--- src/rtl/snake_pkg.sv ---
// Shared types and IR key constants for the snake game controller.
// Latency: n/a (types and pure functions only).
// Backpressure: n/a.
package snake_pkg;

    // Display source selected by the controller
    typedef enum logic [1:0] {
        SCR_START = 2'd0,
        SCR_GAME  = 2'd1,
        SCR_PAUSE = 2'd2,
        SCR_END   = 2'd3
    } screen_t;

    // Snake heading
    typedef enum logic [1:0] {
        DIR_UP    = 2'd0,
        DIR_DOWN  = 2'd1,
        DIR_LEFT  = 2'd2,
        DIR_RIGHT = 2'd3
    } dir_t;

    // Controller states; one per display screen
    typedef enum logic [1:0] {
        S_START = 2'd0,
        S_PLAY  = 2'd1,
        S_PAUSE = 2'd2,
        S_OVER  = 2'd3
    } state_t;

    // Default NEC command words of the remote in use
    localparam logic [31:0] KEY_OK_DFLT     = 32'h20DF22DD;
    localparam logic [31:0] KEY_PAUSE_DFLT  = 32'h20DF55AA;
    localparam logic [31:0] KEY_UP_DFLT     = 32'h20DF02FD;
    localparam logic [31:0] KEY_DOWN_DFLT   = 32'h20DF827D;
    localparam logic [31:0] KEY_LEFT_DFLT   = 32'h20DFE01F;
    localparam logic [31:0] KEY_RIGHT_DFLT  = 32'h20DF609F;
    localparam logic [31:0] KEY_REPEAT_DFLT = 32'hFFFFFFFF;

    // 180-degree reversal of a heading
    function automatic dir_t dir_opposite(input dir_t d);
        dir_t r;
        case (d)
            DIR_UP:    r = DIR_DOWN;
            DIR_DOWN:  r = DIR_UP;
            DIR_LEFT:  r = DIR_RIGHT;
            default:   r = DIR_LEFT;
        endcase
        return r;
    endfunction

    // Screen shown for each controller state
    function automatic screen_t screen_of(input state_t s);
        screen_t r;
        case (s)
            S_START: r = SCR_START;
            S_PLAY:  r = SCR_GAME;
            S_PAUSE: r = SCR_PAUSE;
            default: r = SCR_END;
        endcase
        return r;
    endfunction

endpackage

--- src/rtl/tick_gen.sv ---
// Step-rate counter: counts 0..PERIOD-1 while enabled and not held.
// Latency: tick is combinational from the count register (asserted while count==PERIOD-1).
// Backpressure: none; hold freezes the count, clear zeroes it.
module tick_gen #(
    parameter int PERIOD = 10
) (
    input  logic clk,
    input  logic reset,
    input  logic en,
    input  logic hold,
    input  logic clear,
    output logic tick
);

    localparam int W = (PERIOD > 1) ? $clog2(PERIOD) : 1;

    logic [W-1:0] cnt;
    logic         wrap;

    assign wrap = (cnt == W'(PERIOD - 1));
    assign tick = en && !hold && wrap;

    // Count while running; clear has priority over counting, hold freezes
    always_ff @(posedge clk) begin
        if (reset) begin
            cnt <= '0;
        end else if (clear) begin
            cnt <= '0;
        end else if (en && !hold) begin
            cnt <= wrap ? '0 : cnt + W'(1);
        end
    end

endmodule

--- src/rtl/game_ctrl.sv ---
// Snake game controller: IR key handling, game FSM, step timing, direction commit, frame requests.
// Latency: every output is registered; a key or tick acts on the edge it is sampled, visible the next cycle.
// Backpressure: none on inputs; frame_req is held until frame_ack, with new events coalesced.
module game_ctrl
    import snake_pkg::*;
#(
    parameter int          CLK_HZ     = 50_000_000,
    parameter int          TICK_HZ    = 4,
    parameter logic [31:0] KEY_OK     = KEY_OK_DFLT,
    parameter logic [31:0] KEY_PAUSE  = KEY_PAUSE_DFLT,
    parameter logic [31:0] KEY_UP     = KEY_UP_DFLT,
    parameter logic [31:0] KEY_DOWN   = KEY_DOWN_DFLT,
    parameter logic [31:0] KEY_LEFT   = KEY_LEFT_DFLT,
    parameter logic [31:0] KEY_RIGHT  = KEY_RIGHT_DFLT,
    parameter logic [31:0] KEY_REPEAT = KEY_REPEAT_DFLT
) (
    input  logic        clk,
    input  logic        reset,
    input  logic        ir_valid,
    input  logic [31:0] ir_word,
    input  logic        game_over,
    input  logic        frame_ack,
    output screen_t     screen_sel,
    output dir_t        dir,
    output logic        game_step,
    output logic        game_rst,
    output logic        frame_req
);

    localparam int TICK_PERIOD = CLK_HZ / TICK_HZ;

    state_t state;
    state_t state_nxt;

    // Pending direction: latest accepted key since the last step
    logic   pend_vld;
    dir_t   pend_dir;
    logic   pend_vld_nxt;
    dir_t   pend_dir_nxt;

    // Decoded keys (repeat codes never count as a key)
    logic   key_vld;
    logic   key_ok;
    logic   key_pause;
    logic   key_dir_vld;
    dir_t   key_dir;

    logic   start_go;
    logic   dir_acc;
    logic   tick;
    logic   step_fire;
    logic   tick_en;
    logic   tick_hold;

    // Decode the incoming IR word into one-hot key events
    always_comb begin
        key_vld     = ir_valid && (ir_word != KEY_REPEAT);
        key_ok      = key_vld && (ir_word == KEY_OK);
        key_pause   = key_vld && (ir_word == KEY_PAUSE);
        key_dir_vld = 1'b0;
        key_dir     = DIR_UP;
        if (key_vld) begin
            if (ir_word == KEY_UP) begin
                key_dir_vld = 1'b1;
                key_dir     = DIR_UP;
            end else if (ir_word == KEY_DOWN) begin
                key_dir_vld = 1'b1;
                key_dir     = DIR_DOWN;
            end else if (ir_word == KEY_LEFT) begin
                key_dir_vld = 1'b1;
                key_dir     = DIR_LEFT;
            end else if (ir_word == KEY_RIGHT) begin
                key_dir_vld = 1'b1;
                key_dir     = DIR_RIGHT;
            end
        end
    end

    // Next-state selection; a collision outranks a pause key in the same cycle
    always_comb begin
        state_nxt = state;
        case (state)
            S_START: if (key_ok)     state_nxt = S_PLAY;
            S_PLAY: begin
                if (game_over)       state_nxt = S_OVER;
                else if (key_pause)  state_nxt = S_PAUSE;
            end
            S_PAUSE: if (key_pause)  state_nxt = S_PLAY;
            default: if (key_ok)     state_nxt = S_START;
        endcase
    end

    // Key is evaluated before step gating, so a key landing on a tick commits at that tick.
    // Reversal is judged against the committed heading, never the pending one.
    always_comb begin
        start_go     = (state == S_START) && key_ok;
        dir_acc      = (state == S_PLAY) && key_dir_vld && (key_dir != dir_opposite(dir));
        pend_vld_nxt = pend_vld || dir_acc;
        pend_dir_nxt = dir_acc ? key_dir : pend_dir;
        step_fire    = tick && !game_over;
        tick_en      = (state == S_PLAY) || (state == S_PAUSE);
        tick_hold    = (state == S_PAUSE);
    end

    tick_gen #(
        .PERIOD (TICK_PERIOD)
    ) u_tick_gen (
        .clk   (clk),
        .reset (reset),
        .en    (tick_en),
        .hold  (tick_hold),
        .clear (start_go),
        .tick  (tick)
    );

    // Game FSM with registered screen, direction, strobes and frame request
    always_ff @(posedge clk) begin
        if (reset) begin
            state      <= S_START;
            screen_sel <= SCR_START;
            dir        <= DIR_RIGHT;
            pend_vld   <= 1'b0;
            pend_dir   <= DIR_RIGHT;
            game_step  <= 1'b0;
            game_rst   <= 1'b0;
            frame_req  <= 1'b1;
        end else begin
            state      <= state_nxt;
            screen_sel <= screen_of(state_nxt);
            game_rst   <= start_go;
            game_step  <= step_fire;

            if (start_go) begin
                dir      <= DIR_RIGHT;
                pend_vld <= 1'b0;
                pend_dir <= DIR_RIGHT;
            end else if (step_fire) begin
                if (pend_vld_nxt) begin
                    dir <= pend_dir_nxt;
                end
                pend_vld <= 1'b0;
            end else begin
                pend_vld <= pend_vld_nxt;
                pend_dir <= pend_dir_nxt;
            end

            // A new event wins over a coincident acknowledge
            if ((state_nxt != state) || step_fire) begin
                frame_req <= 1'b1;
            end else if (frame_ack) begin
                frame_req <= 1'b0;
            end
        end
    end

endmodule

--- config.mk ---
export PLATFORM = asap7
export DESIGN_NAME = game_ctrl
export DESIGN_NICKNAME = d
export VERILOG_FILES = /design/src/rtl/snake_pkg.sv /design/src/rtl/tick_gen.sv /design/src/rtl/game_ctrl.sv
export SDC_FILE = /design/constraint.sdc
export NUM_CORES = 1
export LEC_CHECK = 0
export ABC_AREA = 1
export ABC_CLOCK_PERIOD_IN_PS = 385
export BUFFER_PORTS_ARGS = -buffer_cell BUFx4_ASAP7_75t_R
export CORE_MARGIN = 2
export CORE_UTILIZATION = 54
export CORNER = TC
export DETAILED_ROUTE_END_ITERATION = 7
export PLACE_DENSITY = 0.79
export SKIP_CTS_REPAIR_TIMING = 1
export SYNTH_ARGS = -nofsm -noshare
export SYNTH_HDL_FRONTEND = slang
export SYNTH_SLANG_ARGS = --single-unit
--- constraint.sdc ---
# times in ps, capacitances in fF
create_clock -name clk -period 385 [get_ports clk]
set_input_delay 96.25 -clock clk [delete_from_list [all_inputs] [get_ports clk]]
set_output_delay 96.25 -clock clk [all_outputs]
set_load 1 [all_outputs]
-- After elaboration in Yosys (flattened, before gate mapping)
Cells that the tools add are included.
- add/sub/neg operators: 1
- equal/unequal tests: 16
- multiplexer cells: 20
- reductions and logical operators: 21
- operators by type and width (operator ; count):
    $eq A32 B30 Y1 const B ; 6
    $ne A32 B32 Y1 const B ; 1
    $add A24 B1 Y24 const B ; 1
    $eq A24 B24 Y1 const B ; 1
    $mux W24 ; 1
    $mux W2 ; 11
    $pmux W2 S3 ; 3
    $logic_and A1 B1 Y1 ; 9
    $eq A2 B1 Y1 const B ; 3
    $eq A2 B2 Y1 const B ; 3
    $logic_not A2 Y1 ; 3
    $mux W1 ; 5
    $ne A2 B2 Y1 ; 2
    $reduce_or A2 Y1 ; 2
    $logic_or A1 B1 Y1 ; 3
    $reduce_or A3 Y1 ; 1
    $logic_not A1 Y1 ; 2
    $reduce_and A2 Y1 ; 1
- register bits: 36
- bits of input ports: 37

-- Longest topological paths before layout
Gate-level depths: netlist (run 1).
- word-level depth: 10
- depth in mapped cells: 13

-- By module
A second synthesis (run 1) with hierarchy kept.
- cells, all modules: 458
- area total of the unflattened synthesis: 48.741 um^2
- by module, submodules not included (module ; times used ; cells each ; area each (um^2) ; seq. area each (um^2)):
    game_ctrl ; 1 ; 260 ; 24.801 ; 2.916
    tick_gen ; 1 ; 198 ; 23.940 ; 6.998

-- Worst setup path before layout (run 1)
OpenSTA, ideal clock, no wires.
- kind: in2reg
- start: input port ir_word[12]
- end: register dir[0]
- library setup time: 20.6 ps
- arrival time: 355.3 ps
- slack: 9.1 ps
- stages on the path: 12
- path buffers: 1
- path through: BUFx3 NAND2x1 NOR2x1 NAND2x1 NOR2x1 AOI21x1 NAND2x1 XOR2x2 OAI21x1 AOI21x1 OAI21x1 NAND2x1
- cells in the longest elaborated chain, start to end: 10
- elaborated cells between the ends (all ways): 26
- classes of those cells: eq/ne (7); mux (11); reduce/logical (8)
- RTL lines (element ; RTL line ; text):
    start, declared ; game_ctrl.sv:20 ; input logic [31:0] ir_word,
    $eq A32 B30 Y1 ; game_ctrl.sv:72 ; end else if (ir_word == KEY_RIGHT) begin
    $mux W2 / $mux W1 (equally long branches) ; game_ctrl.sv:72 ;
    $mux W2 / $mux W1 (equally long branches) ; game_ctrl.sv:69 ; end else if (ir_word == KEY_LEFT) begin
    $mux W2 / $mux W1 (equally long branches) ; game_ctrl.sv:66 ; end else if (ir_word == KEY_DOWN) begin
    $mux W2 / $mux W1 (equally long branches) ; game_ctrl.sv:63 ; if (ir_word == KEY_UP) begin
    $mux W2 / $mux W1 (equally long branches) ; game_ctrl.sv:62 ; if (key_vld) begin
    $ne A2 B2 Y1 / $logic_and A1 B1 Y1 (equally long branches) ; game_ctrl.sv:97 ; dir_acc = (state == S_PLAY) && key_dir_vld && (key_dir != dir_opposite(dir));
    $logic_and A1 B1 Y1 ; game_ctrl.sv:97 ;
    $logic_or A1 B1 Y1 ; game_ctrl.sv:98 ; pend_vld_nxt = pend_vld || dir_acc;
    $reduce_and A2 Y1 (no source line) ; n/a ;
    end signal, assigned ; game_ctrl.sv:139 ; dir <= pend_dir_nxt;
    end, declared ; game_ctrl.sv:24 ; output dir_t dir,
Parallel ways exist; a longest one is shown, timed or not.
A chain may end at the register's enable or synchronous reset.

==> results of run 1 <==
[power by group through the flow]
| stage | clock, mW | combinational (mW) | sequential [mW] |
|---|---|---|---|
| after floorplan | 0 | 0.0260 | 0.109 |
| after global placement | 0 | 0.0410 | 0.109 |
| after detailed placement | 0 | 0.0415 | 0.109 |
| after CTS | 0.0918 | 0.0415 | 0.104 |
| after global routing | 0.0953 | 0.0434 | 0.104 |
| final | 0.0909 | 0.0412 | 0.104 |
[registers in the layout, indices dropped and copies added, names as in the netlist]
name            cells
u_tick_gen.cnt     24
dir                 2
pend_dir            2
screen_sel          2
frame_req           1
game_rst            1
game_step           1
pend_vld            1
[Yosys cell counts]
| cell | instances | share of area, % |
|---|---|---|
| AND2x2 | 18 | 3.5 |
| AND3x1 | 23 | 4.4 |
| AND4x1 | 12 | 2.7 |
| AND5x1 | 3 | 0.77 |
| AO21x1 | 7 | 1.3 |
| AOI211x1 | 5 | 1.9 |
| AOI21x1 | 11 | 2.8 |
| BUFx2 | 1 | 0.16 |
| BUFx3 | 1 | 0.19 |
| BUFx6f | 6 | 1.9 |
| DFFHQNx1 | 34 | 22 |
| INVx1 | 61 | 5.9 |
| INVx2 | 3 | 0.39 |
| NAND2x1 | 97 | 19 |
| NAND2x2 | 4 | 1.3 |
| NAND3x1 | 6 | 2.1 |
| NAND3x2 | 1 | 0.64 |
| NOR2x1 | 93 | 18 |
| NOR2x2 | 3 | 0.96 |
| NOR3x1 | 1 | 0.35 |
| OA211x2 | 2 | 0.51 |
| OA21x2 | 5 | 1.1 |
| OAI21x1 | 14 | 3.6 |
| OR2x2 | 1 | 0.19 |
| OR3x1 | 5 | 0.96 |
| OR4x1 | 6 | 1.3 |
| OR5x1 | 1 | 0.26 |
| XOR2x2 | 6 | 2.1 |
[cells by family (layout without fill, tap and decap cells)]
family / after synthesis / after routing
simple gates: 274 / 274
buf+inv: 72 / 126
xor+xnor: 6 / 6
flops: 34 / 34
compound gates: 44 / 44
[final timing paths]
| kind | end | slack, ps | cells after the start |
|---|---|---|---|
| worst min register to register | u_tick_gen.cnt[12] | 60 | 1 |
| worst min-delay path | u_tick_gen.cnt[12] | 60 | 1 |
| worst max register to register | u_tick_gen.cnt[23] | 46 | 9 |
| worst max-delay path | u_tick_gen.cnt[23] | 46 | 9 |
[critical path, cell delays in order, from the launching register on]
cell and delay (ps):
DFFHQNx1 70, INVx2 23, NOR2x1 31, AND2x2 31, INVx1 16, NOR2x2 27, AND3x1 41, AND5x1 44
XOR2x2 30, NOR2x1 9
[area by class of cell]
| type | instances | area, um^2 | share of cell area, % |
|---|---|---|---|
| multi-input combinational | 324 | 31.6 | 59.8 |
| sequential | 34 | 9.91 | 18.8 |
| timing repair buffer | 54 | 5.41 | 10.2 |
| inverter | 64 | 2.84 | 5.39 |
| tap | 66 | 1.92 | 3.65 |
| clock buffer | 8 | 1.12 | 2.13 |
[per-stage QoR]
| step | setup slack, ps | power (mW) | area (um^2) | hold slack, ps |
|---|---|---|---|---|
| floorplan | 9.06 | 0.135 | 45.4 | 58.7 |
| global route | 35.8 | 0.242 | 52.8 | 58.2 |
| detailed placement | -5.70 | 0.150 | 51.7 | 61.1 |
| CTS | 49.0 | 0.237 | 52.8 | 59.7 |
| global placement | 0.494 | 0.150 | 51.7 | 61.0 |
| finish | 45.8 | 0.236 | 52.8 | 59.9 |
[routing by layer]
layer	track usage (%)	wire length, um	share of wire, %
M2	12.6	329	40
M4	1.66	59	7.2
M7	0	0	0
M5	2.07	29	3.5
M3	12.0	405	49
M6	0	0	0
==> results.md, run 1 <==
* Status: complete, no violations
* Commonest non-fill, non-tap cell in the layout: NAND2x1
* Worst-Skew Late Latency at between 50 and 60 ps
* I/O Pins at 44
* Synth warnings at 1
* HP Start: u_tick_gen.cnt[12]
* Max_cap viols at 0
* Pre-Repair DR Iteration Count at 3
* H-tree depth at 2
* Adder-Cell Fraction of Synth Area at 0%
* Post-Route WL at between 800 and 900 um
* Post-layout min period at 339 ps
* Core ar. at between 80 and 90 um^2
* Fin util at about two thirds
* Largest family of logic cells by synthesized area: simple AND/OR/NAND/NOR gates
* RR Startpoint: screen_sel[1]
* Ant diodes at 0
* Fin crit share at between 80 and 90%
* Max clock buf depth at 2
* Critical path origin: screen_sel[1]
* Largest fanout on the critical path at 10
* Post-synthesis net count at between 400 and 500
* Most frequent cells in the layout: 97 x NAND2x1, 93 x NOR2x1, 61 x INVx1
* Layout cell share with drive strength beyond 1 at between 20% and 30%
* Internal power at ~0.18 mW
* # placed instances at 542
* Remaining DRCs at 0
* First-pass GRT wire length at around 1400 um
* CP Capture Type: flop
* Final std cells w/o fill at 550
* Post-Syn Area at around 45 um^2
* Grt ovf at 0
* Root Driver: BUFx2
* Share of power burned in registers at a little over two fifths
* Clock slew at reported path FFs at ~34 ps
* Total track usage at 5.85%
* Leak at 44.6 nW
* Seq cells post-synth at 34
* Unrepaired setup endpoints after global routing: false
* Crit path launch type: flop
* Fillers at roughly 460
* Gpl congestion at 0.580
* Critical Path RT at around 420 ps
* Vias in the first global route at between 3000 and 4000
* Syn Area/Cell at roughly 0.11 um^2
* Final net count at 520
* Post-synthesis xor/xnor area fraction at under 10%
* PwrDens at approximately 4500 mW/mm^2
* Actual slew at the worst max-slew pin at just under 80 ps
* DR vias/cell at 6.02
* Clock share of power at ~39%
* Sequential area share after synthesis at 21.9%
* Largest net degree at the start of global routing at 12
* Clock Skews at about 5.3 ps
* Max frequency at roughly 2900 MHz
* Routed via count at about 3300
* TritonCTS Sinks at 34
* CTS Buf Count at 5
* Die Footprint at roughly 170 um^2
* CTS tree: built
* Switching Share at 25.4%
* Die H at about 13 um
* Worst VDD drop at around 3000 uV
* Area Growth Syn to Fin at 16.4%
* Hold WC Path Type: flop to flop
* Final setup viols at 0
* CP Class: flop to flop
* Hold Vio Cnt, Final at 0
* Setup TNS at 0 ps
* Cells after Synth at between 400 and 500
* DR iter-0 viols at 50
* Post-synth cell types at 28
* Die width at 13.2 um
* Normalized max-slew margin at roughly 76%
* Max Slew Vio Count at 0
* Starting Density at a little under three fifths
* Simple-gate portion of the synthesized area at a little under three fifths
* PortBufs at between 40 and 50
* Antenna viol nets, final at 0
* DR WL/cell at approximately 1.5 um
* Compound-Gate Fraction of Synth Area at between 10% and 20%
* # rows at 33
* Logic pwr share at between 10% and 20%
* CP Data Arrival Time at 379 ps
* HPWL after DPL at approximately 730 um
* Psw at 0.0599 mW
No activity file was read; power rests on OpenSTA's default activity.
==> inputs of run 2 (changes only) <==
- PLACE_DENSITY: 0.79 -> 0.75
==> results.md, run 2 (synthesis gave the netlist of run 1 again) <==
* Status: complete, no violations
* Total track usage at 6.12% (+0.26 points)
* Reg2Reg Setup Slack at 48 ps (+2 ps)
* First-pass GRT wire length at 1450 um (+3.8%)
* Antenna viol nets, final at 0 (unchanged)
* RR Startpoint: screen_sel[1]
* PwrDens at 4480 mW/mm^2 (+0.27%)
* Crit path largest cell delay at 70 ps (about the same)
* Actual slew at the worst max-slew pin at 81.7 ps (+4.15 ps)
* Max reg flops at 24 (unchanged)
* Fillers at 477 (+2.8%)
* DR vias/cell at 6.10 (+1.3%)
* CTS tree: built
* H-tree depth at 2 (unchanged)
* CP Capture Type: flop
* Die width at 13.2 um (unchanged)
* TritonCTS Sinks at 34 (unchanged)
* Vias in the first global route at 3155 (-1.3%)
* Critical Path RT at 424 ps (about the same)
* Multi-input gate area at 31.6 um^2 (unchanged)
* Clock slew at reported path FFs at 36 ps (+2 ps)
* Grt ovf at 0 (unchanged)
* Worst VDD drop at 2480 uV (-15%)
* Fin crit share at 87.6% (-0.48 points)
* Crit path top cell by count: NOR2x1
* Worst-Skew Late Latency at 53 ps (about the same)
* CTS Buf Count at 5 (unchanged)
* WHS Endpoint: u_tick_gen.cnt[10]
* DR iter-0 viols at 38 (-24%)
* Routed via count at 3355 (+1.3%)
* Core ar. at 80.8 um^2 (unchanged)
* HPWL after DPL at 759 um (+4.2%)
* Area Growth Syn to Fin at 16.5%
* CP Data Arrival Time at 376 ps (-3 ps)
* Root Driver: BUFx2
* DR WL/cell at 1.59 um (+6.1%)
* Power Total at 0.237 mW (+0.38%)
* Fin util at 65.4% (+0.072 points)
* Crit-path cells: INVx2 > NOR2x1 > AND2x2 > NAND2x1 > NOR2x1 > NAND3x1 > NOR2x1 > OAI21x1 > AOI21x1 > NAND2x1
* Gpl congestion at 0.580 (unchanged)
* R2R depth at 10 (+1)
* Final net count at 520 (unchanged)
* Post-layout min period at 337 ps (-1.84 ps)
* WL M3 at 383 um (-5.4%)
* Largest fanout on the critical path at 7 (-3)
* Max_cap viols at 0 (unchanged)
* Remaining DRCs at 0 (unchanged)
* DR top layer: M5
* Leak at 44.7 nW (+0.23%)
* PortBufs at 43 (unchanged)
* Layout cell share with drive strength beyond 1 at 21.7% (unchanged)
* Clock Skews at 5.60 ps (+0.274 ps)
* Ant diodes at 0 (unchanged)
* Hold Crit Depth at 1 (unchanged)
* Largest net degree at the start of global routing at 16 (+4)
* Die H at 13.2 um (unchanged)
* Pre-Repair DR Iteration Count at 4 (+1)
* CP Class: flop to flop
* Most frequent cells in the layout: 97 x NAND2x1, 93 x NOR2x1, 61 x INVx1
* Max frequency at 2960 MHz (+0.55%)
* Commonest non-fill, non-tap cell in the layout: NAND2x1
* Hold Vio Cnt, Final at 0 (unchanged)
* Hold WC Path Type: flop to flop
* RR Endpoint: dir[0]
* Max Slew Vio Count at 0 (unchanged)
* # rows at 33 (unchanged)
* Final setup viols at 0 (unchanged)
* Die Footprint at 173 um^2 (unchanged)
* M4 Routed Length at 82 um (+39%)
* Max clock buf depth at 2 (unchanged)
* Normalized max-slew margin at 74.5% (-1.3 points)
* Crit path launch type: flop
* HP Start: u_tick_gen.cnt[10]
* Post-Route WL at 873 um (+6.1%)
* Sequential cell area at 9.91 um^2 (unchanged)
* Wl on M2 at 389 um (+18%)
* I/O Pins at 44 (unchanged)
* Most flops, register: u_tick_gen.cnt
* Critical Path Slowest Stage Cell: DFFHQNx1
* Starting Density at 56.1% (unchanged)
* Unrepaired setup endpoints after global routing: false
==> run 2: report_power, final <==
group	switching [mW]	internal [mW]
Clock	0.0372	0.0544
Sequential	0.000120	0.104
Combinational	0.0233	0.0181
Total	0.0606	0.176
==> run 2: how the worst max path moves through the flow <==
stage / start / end / slack (ps) / cells past startpoint
3_5_place_dp: ir_word[19] / dir[0] / -1 / 13
5_1_grt: screen_sel[1] / dir[0] / 32 / 10
4_1_cts: screen_sel[1] / dir[0] / 48 / 10
3_3_place_gp: ir_word[19] / dir[0] / 3 / 13
6_report: screen_sel[1] / dir[0] / 48 / 10
2_1_floorplan: ir_word[12] / dir[0] / 9 / 12
==> run 2: critical path, delay by kind of cell (launching register included) <==
| kind | cells | cell delay [ps] |
|---|---|---|
| and+or+nand+nor | 7 | 192 |
| DFF | 1 | 70 |
| AOI/OAI and AO/OA | 2 | 31 |
| buffers and inverters | 1 | 28 |
==> run 2: area by class of cell <==
cell class                      instances  area share [%]
Multi-Input combinational cell        324            59.8
Clock buffer                            8            2.12
Timing Repair Buffer                   54            10.3
Inverter                               64            5.38
Sequential cell                        34            18.8
Tap cell                               66            3.64
==> run 2: through the flow <==
| step | worst slack (ps) | std cells | TNS (ps) | cell area, um^2 | hold slack (ps) |
|---|---|---|---|---|---|
| after global placement | 3.47 | 542 | 0 | 51.7 | 60.7 |
| after CTS | 47.6 | 550 | 0 | 52.9 | 61.3 |
| after detailed placement | -1.05 | 542 | -1.85 | 51.7 | 62.2 |
| after floorplan | 9.06 | 430 | 0 | 45.4 | 58.7 |
| after global routing | 32.2 | 550 | 0 | 52.9 | 59.9 |
| final | 47.6 | 550 | 0 | 52.9 | 61.1 |
==> run 2: layer usage <==
metal	GRT usage (%)	vias up
M1	-	1458
M2	14.6	1751
M3	11.4	131
M4	2.34	15
M5	1.38	0
M6	0	0
M7	0	-
==> inputs of run 3 (changes only) <==
- ABC_AREA: 1 -> not set
- CORE_MARGIN: 2 -> not set
- CORE_UTILIZATION: 54 -> 51
- PLACE_DENSITY: 0.75 -> 0.74
==> results.md, run 3 <==
* Routed via count at 2564 (-24%)
* Final std cells w/o fill at 379 (-31%)
* CP Class: flop to flop
* Share of power burned in registers at 57.3% (+14 points)
* Total track usage at 8.06% (+1.9 points)
* Post-synthesis xor/xnor area fraction at 5.35% (+3.2 points)
* Antenna viol nets, final at 0 (unchanged)
* Post-synthesis net count at 286 (-39%)
* Most flops, register: u_tick_gen.cnt
* Max frequency at 2710 MHz (-8.7%)
* H-tree depth at 2 (unchanged)
* Logic pwr share at 12.7% (-4.8 points)
* Sequential area share after synthesis at 32.8% (+11 points)
* Worst-Skew Late Latency at 52 ps (about the same)
* Worst VDD drop at 1250 uV (-50%)
* Internal power at 0.136 mW (-23%)
* Setup TNS at 0 ps (unchanged)
* Seq cells post-synth at 34 (unchanged)
* Clock share of power at 30.0% (-8.7 points)
* Primary FF master, synth: DFFHQNx1
* Crit path top cell by count: OR5x1
* Pre-Repair DR Iteration Count at 3 (-1)
* Layout cell share with drive strength beyond 1 at 36.5% (+15 points)
* Remaining DRCs at 0 (unchanged)
* Largest family of logic cells by synthesized area: simple AND/OR/NAND/NOR gates
* # rows at 28 (-15%)
* Post-layout min period at 370 ps (+32.2 ps)
* Starting Density at 52.2% (-3.9 points)
* I/O Pins at 44 (unchanged)
* Actual slew at the worst max-slew pin at 54.5 ps (-27.2 ps)
* Power Total at 0.181 mW (-24%)
* WHS Endpoint: u_tick_gen.cnt[1]
* Core ar. at 58.0 um^2 (-28%)
* Commonest cells in the netlist: 34 x DFFHQNx1, 33 x INVx1, 27 x AND4x1
* Critical Path Slowest Stage Cell: DFFHQNx1
* Synth async-reset ratio at 0% (unchanged)
* Die width at 9.70 um (-26%)
* Crit path largest cell delay at 65 ps (-4 ps)
* Clock Skews at 5.20 ps (-0.394 ps)
* CTS tree: built
* Max reg flops at 24 (unchanged)
* PwrDens at 4650 mW/mm^2 (+3.8%)
* Unrepaired setup endpoints after global routing: false
* Switching Share at 24.8% (-0.76 points)
* Final worst slack at 15.4 ps (-32.2 ps)
* DR vias/cell at 6.77 (+11%)
* Reg2Reg Setup Slack at 15 ps (-32 ps)
* PortBufs at 43 (unchanged)
* Die Footprint at 94.1 um^2 (-46%)
* Leak at 38.3 nW (-14%)
* Post-synth cell types at 31 (+11%)
* RR Startpoint: screen_sel[1]
* Post-synth top area share at 32.8% (+11 points)
* Cells after Synth at 249 (-42%)
* CP Data Arrival Time at 410 ps (+34 ps)
* Ant diodes at 0 (unchanged)
* HP Start: u_tick_gen.cnt[1]
* Fin crit share at 96.0% (+8.4 points)
* Largest cells by area after synthesis: DFFHQNx1 33%, AND4x1 9.1%, AND3x1 6.9%
* Hold Vio Cnt, Final at 0 (unchanged)
* Post-Syn Area at 30.3 um^2 (-33%)
* Crit path launch type: flop
* DP Worst Slack at -20.7 ps (-19.7 ps)
* Largest fanout on the critical path at 6 (-1)
* Adder-Cell Fraction of Synth Area at 0% (unchanged)
* CP Capture Type: flop
* Most numerous cell in the Yosys netlist: DFFHQNx1
* Cell taking the most area after synthesis: DFFHQNx1
* First-pass GRT wire length at 1030 um (-29%)
* Status: complete, no violations
* Simple-gate portion of the synthesized area at 43.6% (-13 points)
* DR WL/cell at 1.59 um (about the same)
* Crit-path cells: INVx3 > OR5x1 > OR3x1 > OR2x2 > OR5x1 > OR5x1 > XNOR2x1 > AND2x4
* Die H at 9.70 um (-26%)
* HPWL after DPL at 501 um (-34%)
* DR iter-0 viols at 36 (-5.3%)
* Commonest non-fill, non-tap cell in the layout: BUFx4
* TritonCTS Sinks at 34 (unchanged)
* Psw at 0.0450 mW (-26%)
* Final net count at 360 (-31%)
* Normalized max-slew margin at 83.0% (+8.5 points)
* Largest net degree at the start of global routing at 15 (-1)
* RR Endpoint: u_tick_gen.cnt[23]
* Max clock buf depth at 2 (unchanged)
* Max Slew Vio Count at 0 (unchanged)
* Critical Path RT at 426 ps (+2 ps)
* Clock slew at reported path FFs at 30 ps (-6 ps)
* Vias in the first global route at 2442 (-23%)
* CTS Buf Count at 5 (unchanged)
* Most frequent cells in the layout: 43 x BUFx4, 34 x DFFHQNx1, 33 x INVx1
* Final setup viols at 0 (unchanged)
* Max_cap viols at 0 (unchanged)
* Root Driver: BUFx2
* Synth warnings at 1 (unchanged)
* R2R depth at 8 (-2)
* Hold Crit Depth at 2 (+1)
* Grt ovf at 0 (unchanged)
* Post-Route WL at 602 um (-31%)
* Syn Area/Cell at 0.122 um^2 (+15%)
* Gpl congestion at 0.569 (-1.8%)
* Compound-Gate Fraction of Synth Area at 12.7% (+1.3 points)
* Area Growth Syn to Fin at 28.6%
* # placed instances at 372 (-31%)
* Hold WC Path Type: flop to flop
run 3: changes by cell type after synthesis, sizes merged, moves of 5 or more:
cell,previous run,this run
NOR2,96,7
NAND2,101,17
INV,64,34
AND4,12,27
OR3,5,16
OR5,1,9
AOI21,11,4
OAI21,14,7
OR2,1,8
AND2,18,12
BUF,8,2
NAND3,7,2
run 3: metal layers:
layer	GRT usage (%)	up-vias	share of wire (%)	routed length [um]
M1	-	1056	-	-
M4	2.40	30	8.8	53
M2	18.3	1333	41	245
M7	0	-	0	0
M3	15.3	145	46	275
M6	0	0	0	0
M5	3.30	0	4.7	28
run 3: how the worst max path moves through the flow:
stage,to,slack [ps],startpoint
after floorplan,dir[1],1,ir_word[31]
after CTS,u_tick_gen.cnt[23],16,screen_sel[1]
after detailed placement,dir[1],-21,ir_word[31]
after global routing,u_tick_gen.cnt[23],8,screen_sel[1]
after global placement,dir[1],-20,ir_word[31]
final,u_tick_gen.cnt[23],15,screen_sel[1]
run 3: through the flow:
stage / hold WS, ps / cell area [um^2] / utilization, %
detailed placement: 65.1 / 38.4 / 66.2
global route: 66.4 / 38.9 / 67.2
finish: 64.2 / 38.9 / 67.2
CTS: 64.1 / 38.9 / 67.2
floorplan: 63.3 / 30.3 / -
global placement: 64.2 / 38.4 / 66.2
run 3: final cells by class:
type                       instances  area, um^2
timing repair buffer              69        6.66
tap                               56        1.63
multi-input combinational        179        18.6
clock inverter                     1      0.0729
clock buffer                       6       0.481
inverter                          34        1.52
fill                             344        19.0
sequential                        34        9.91
run 3: power groups by stage:
stage	clock network [mW]	registers [mW]	logic, mW
2_1_floorplan	0	0.108	0.00774
3_3_place_gp	0	0.108	0.0227
3_5_place_dp	0	0.108	0.0229
4_1_cts	0.0545	0.104	0.0229
5_1_grt	0.0570	0.104	0.0239
6_report	0.0544	0.104	0.0229
run 3: logic make-up (layout without fill, tap and decap cells):
family / after synthesis / in the layout
AND/OR/NAND/NOR: 137 / 137
buffers and inverters: 36 / 110
flip-flops: 34 / 34
AO/OA/AOI/OAI: 32 / 32
XOR/XNOR: 10 / 10
run 3: worst max-delay path, delay by kind of cell, from the launching register on:
| kind | cells | cell delay (ps) |
|---|---|---|
| AND/OR/NAND/NOR | 6 | 261 |
| buffers and inverters | 1 | 15 |
| XOR/XNOR | 1 | 16 |
| flip-flops | 1 | 65 |
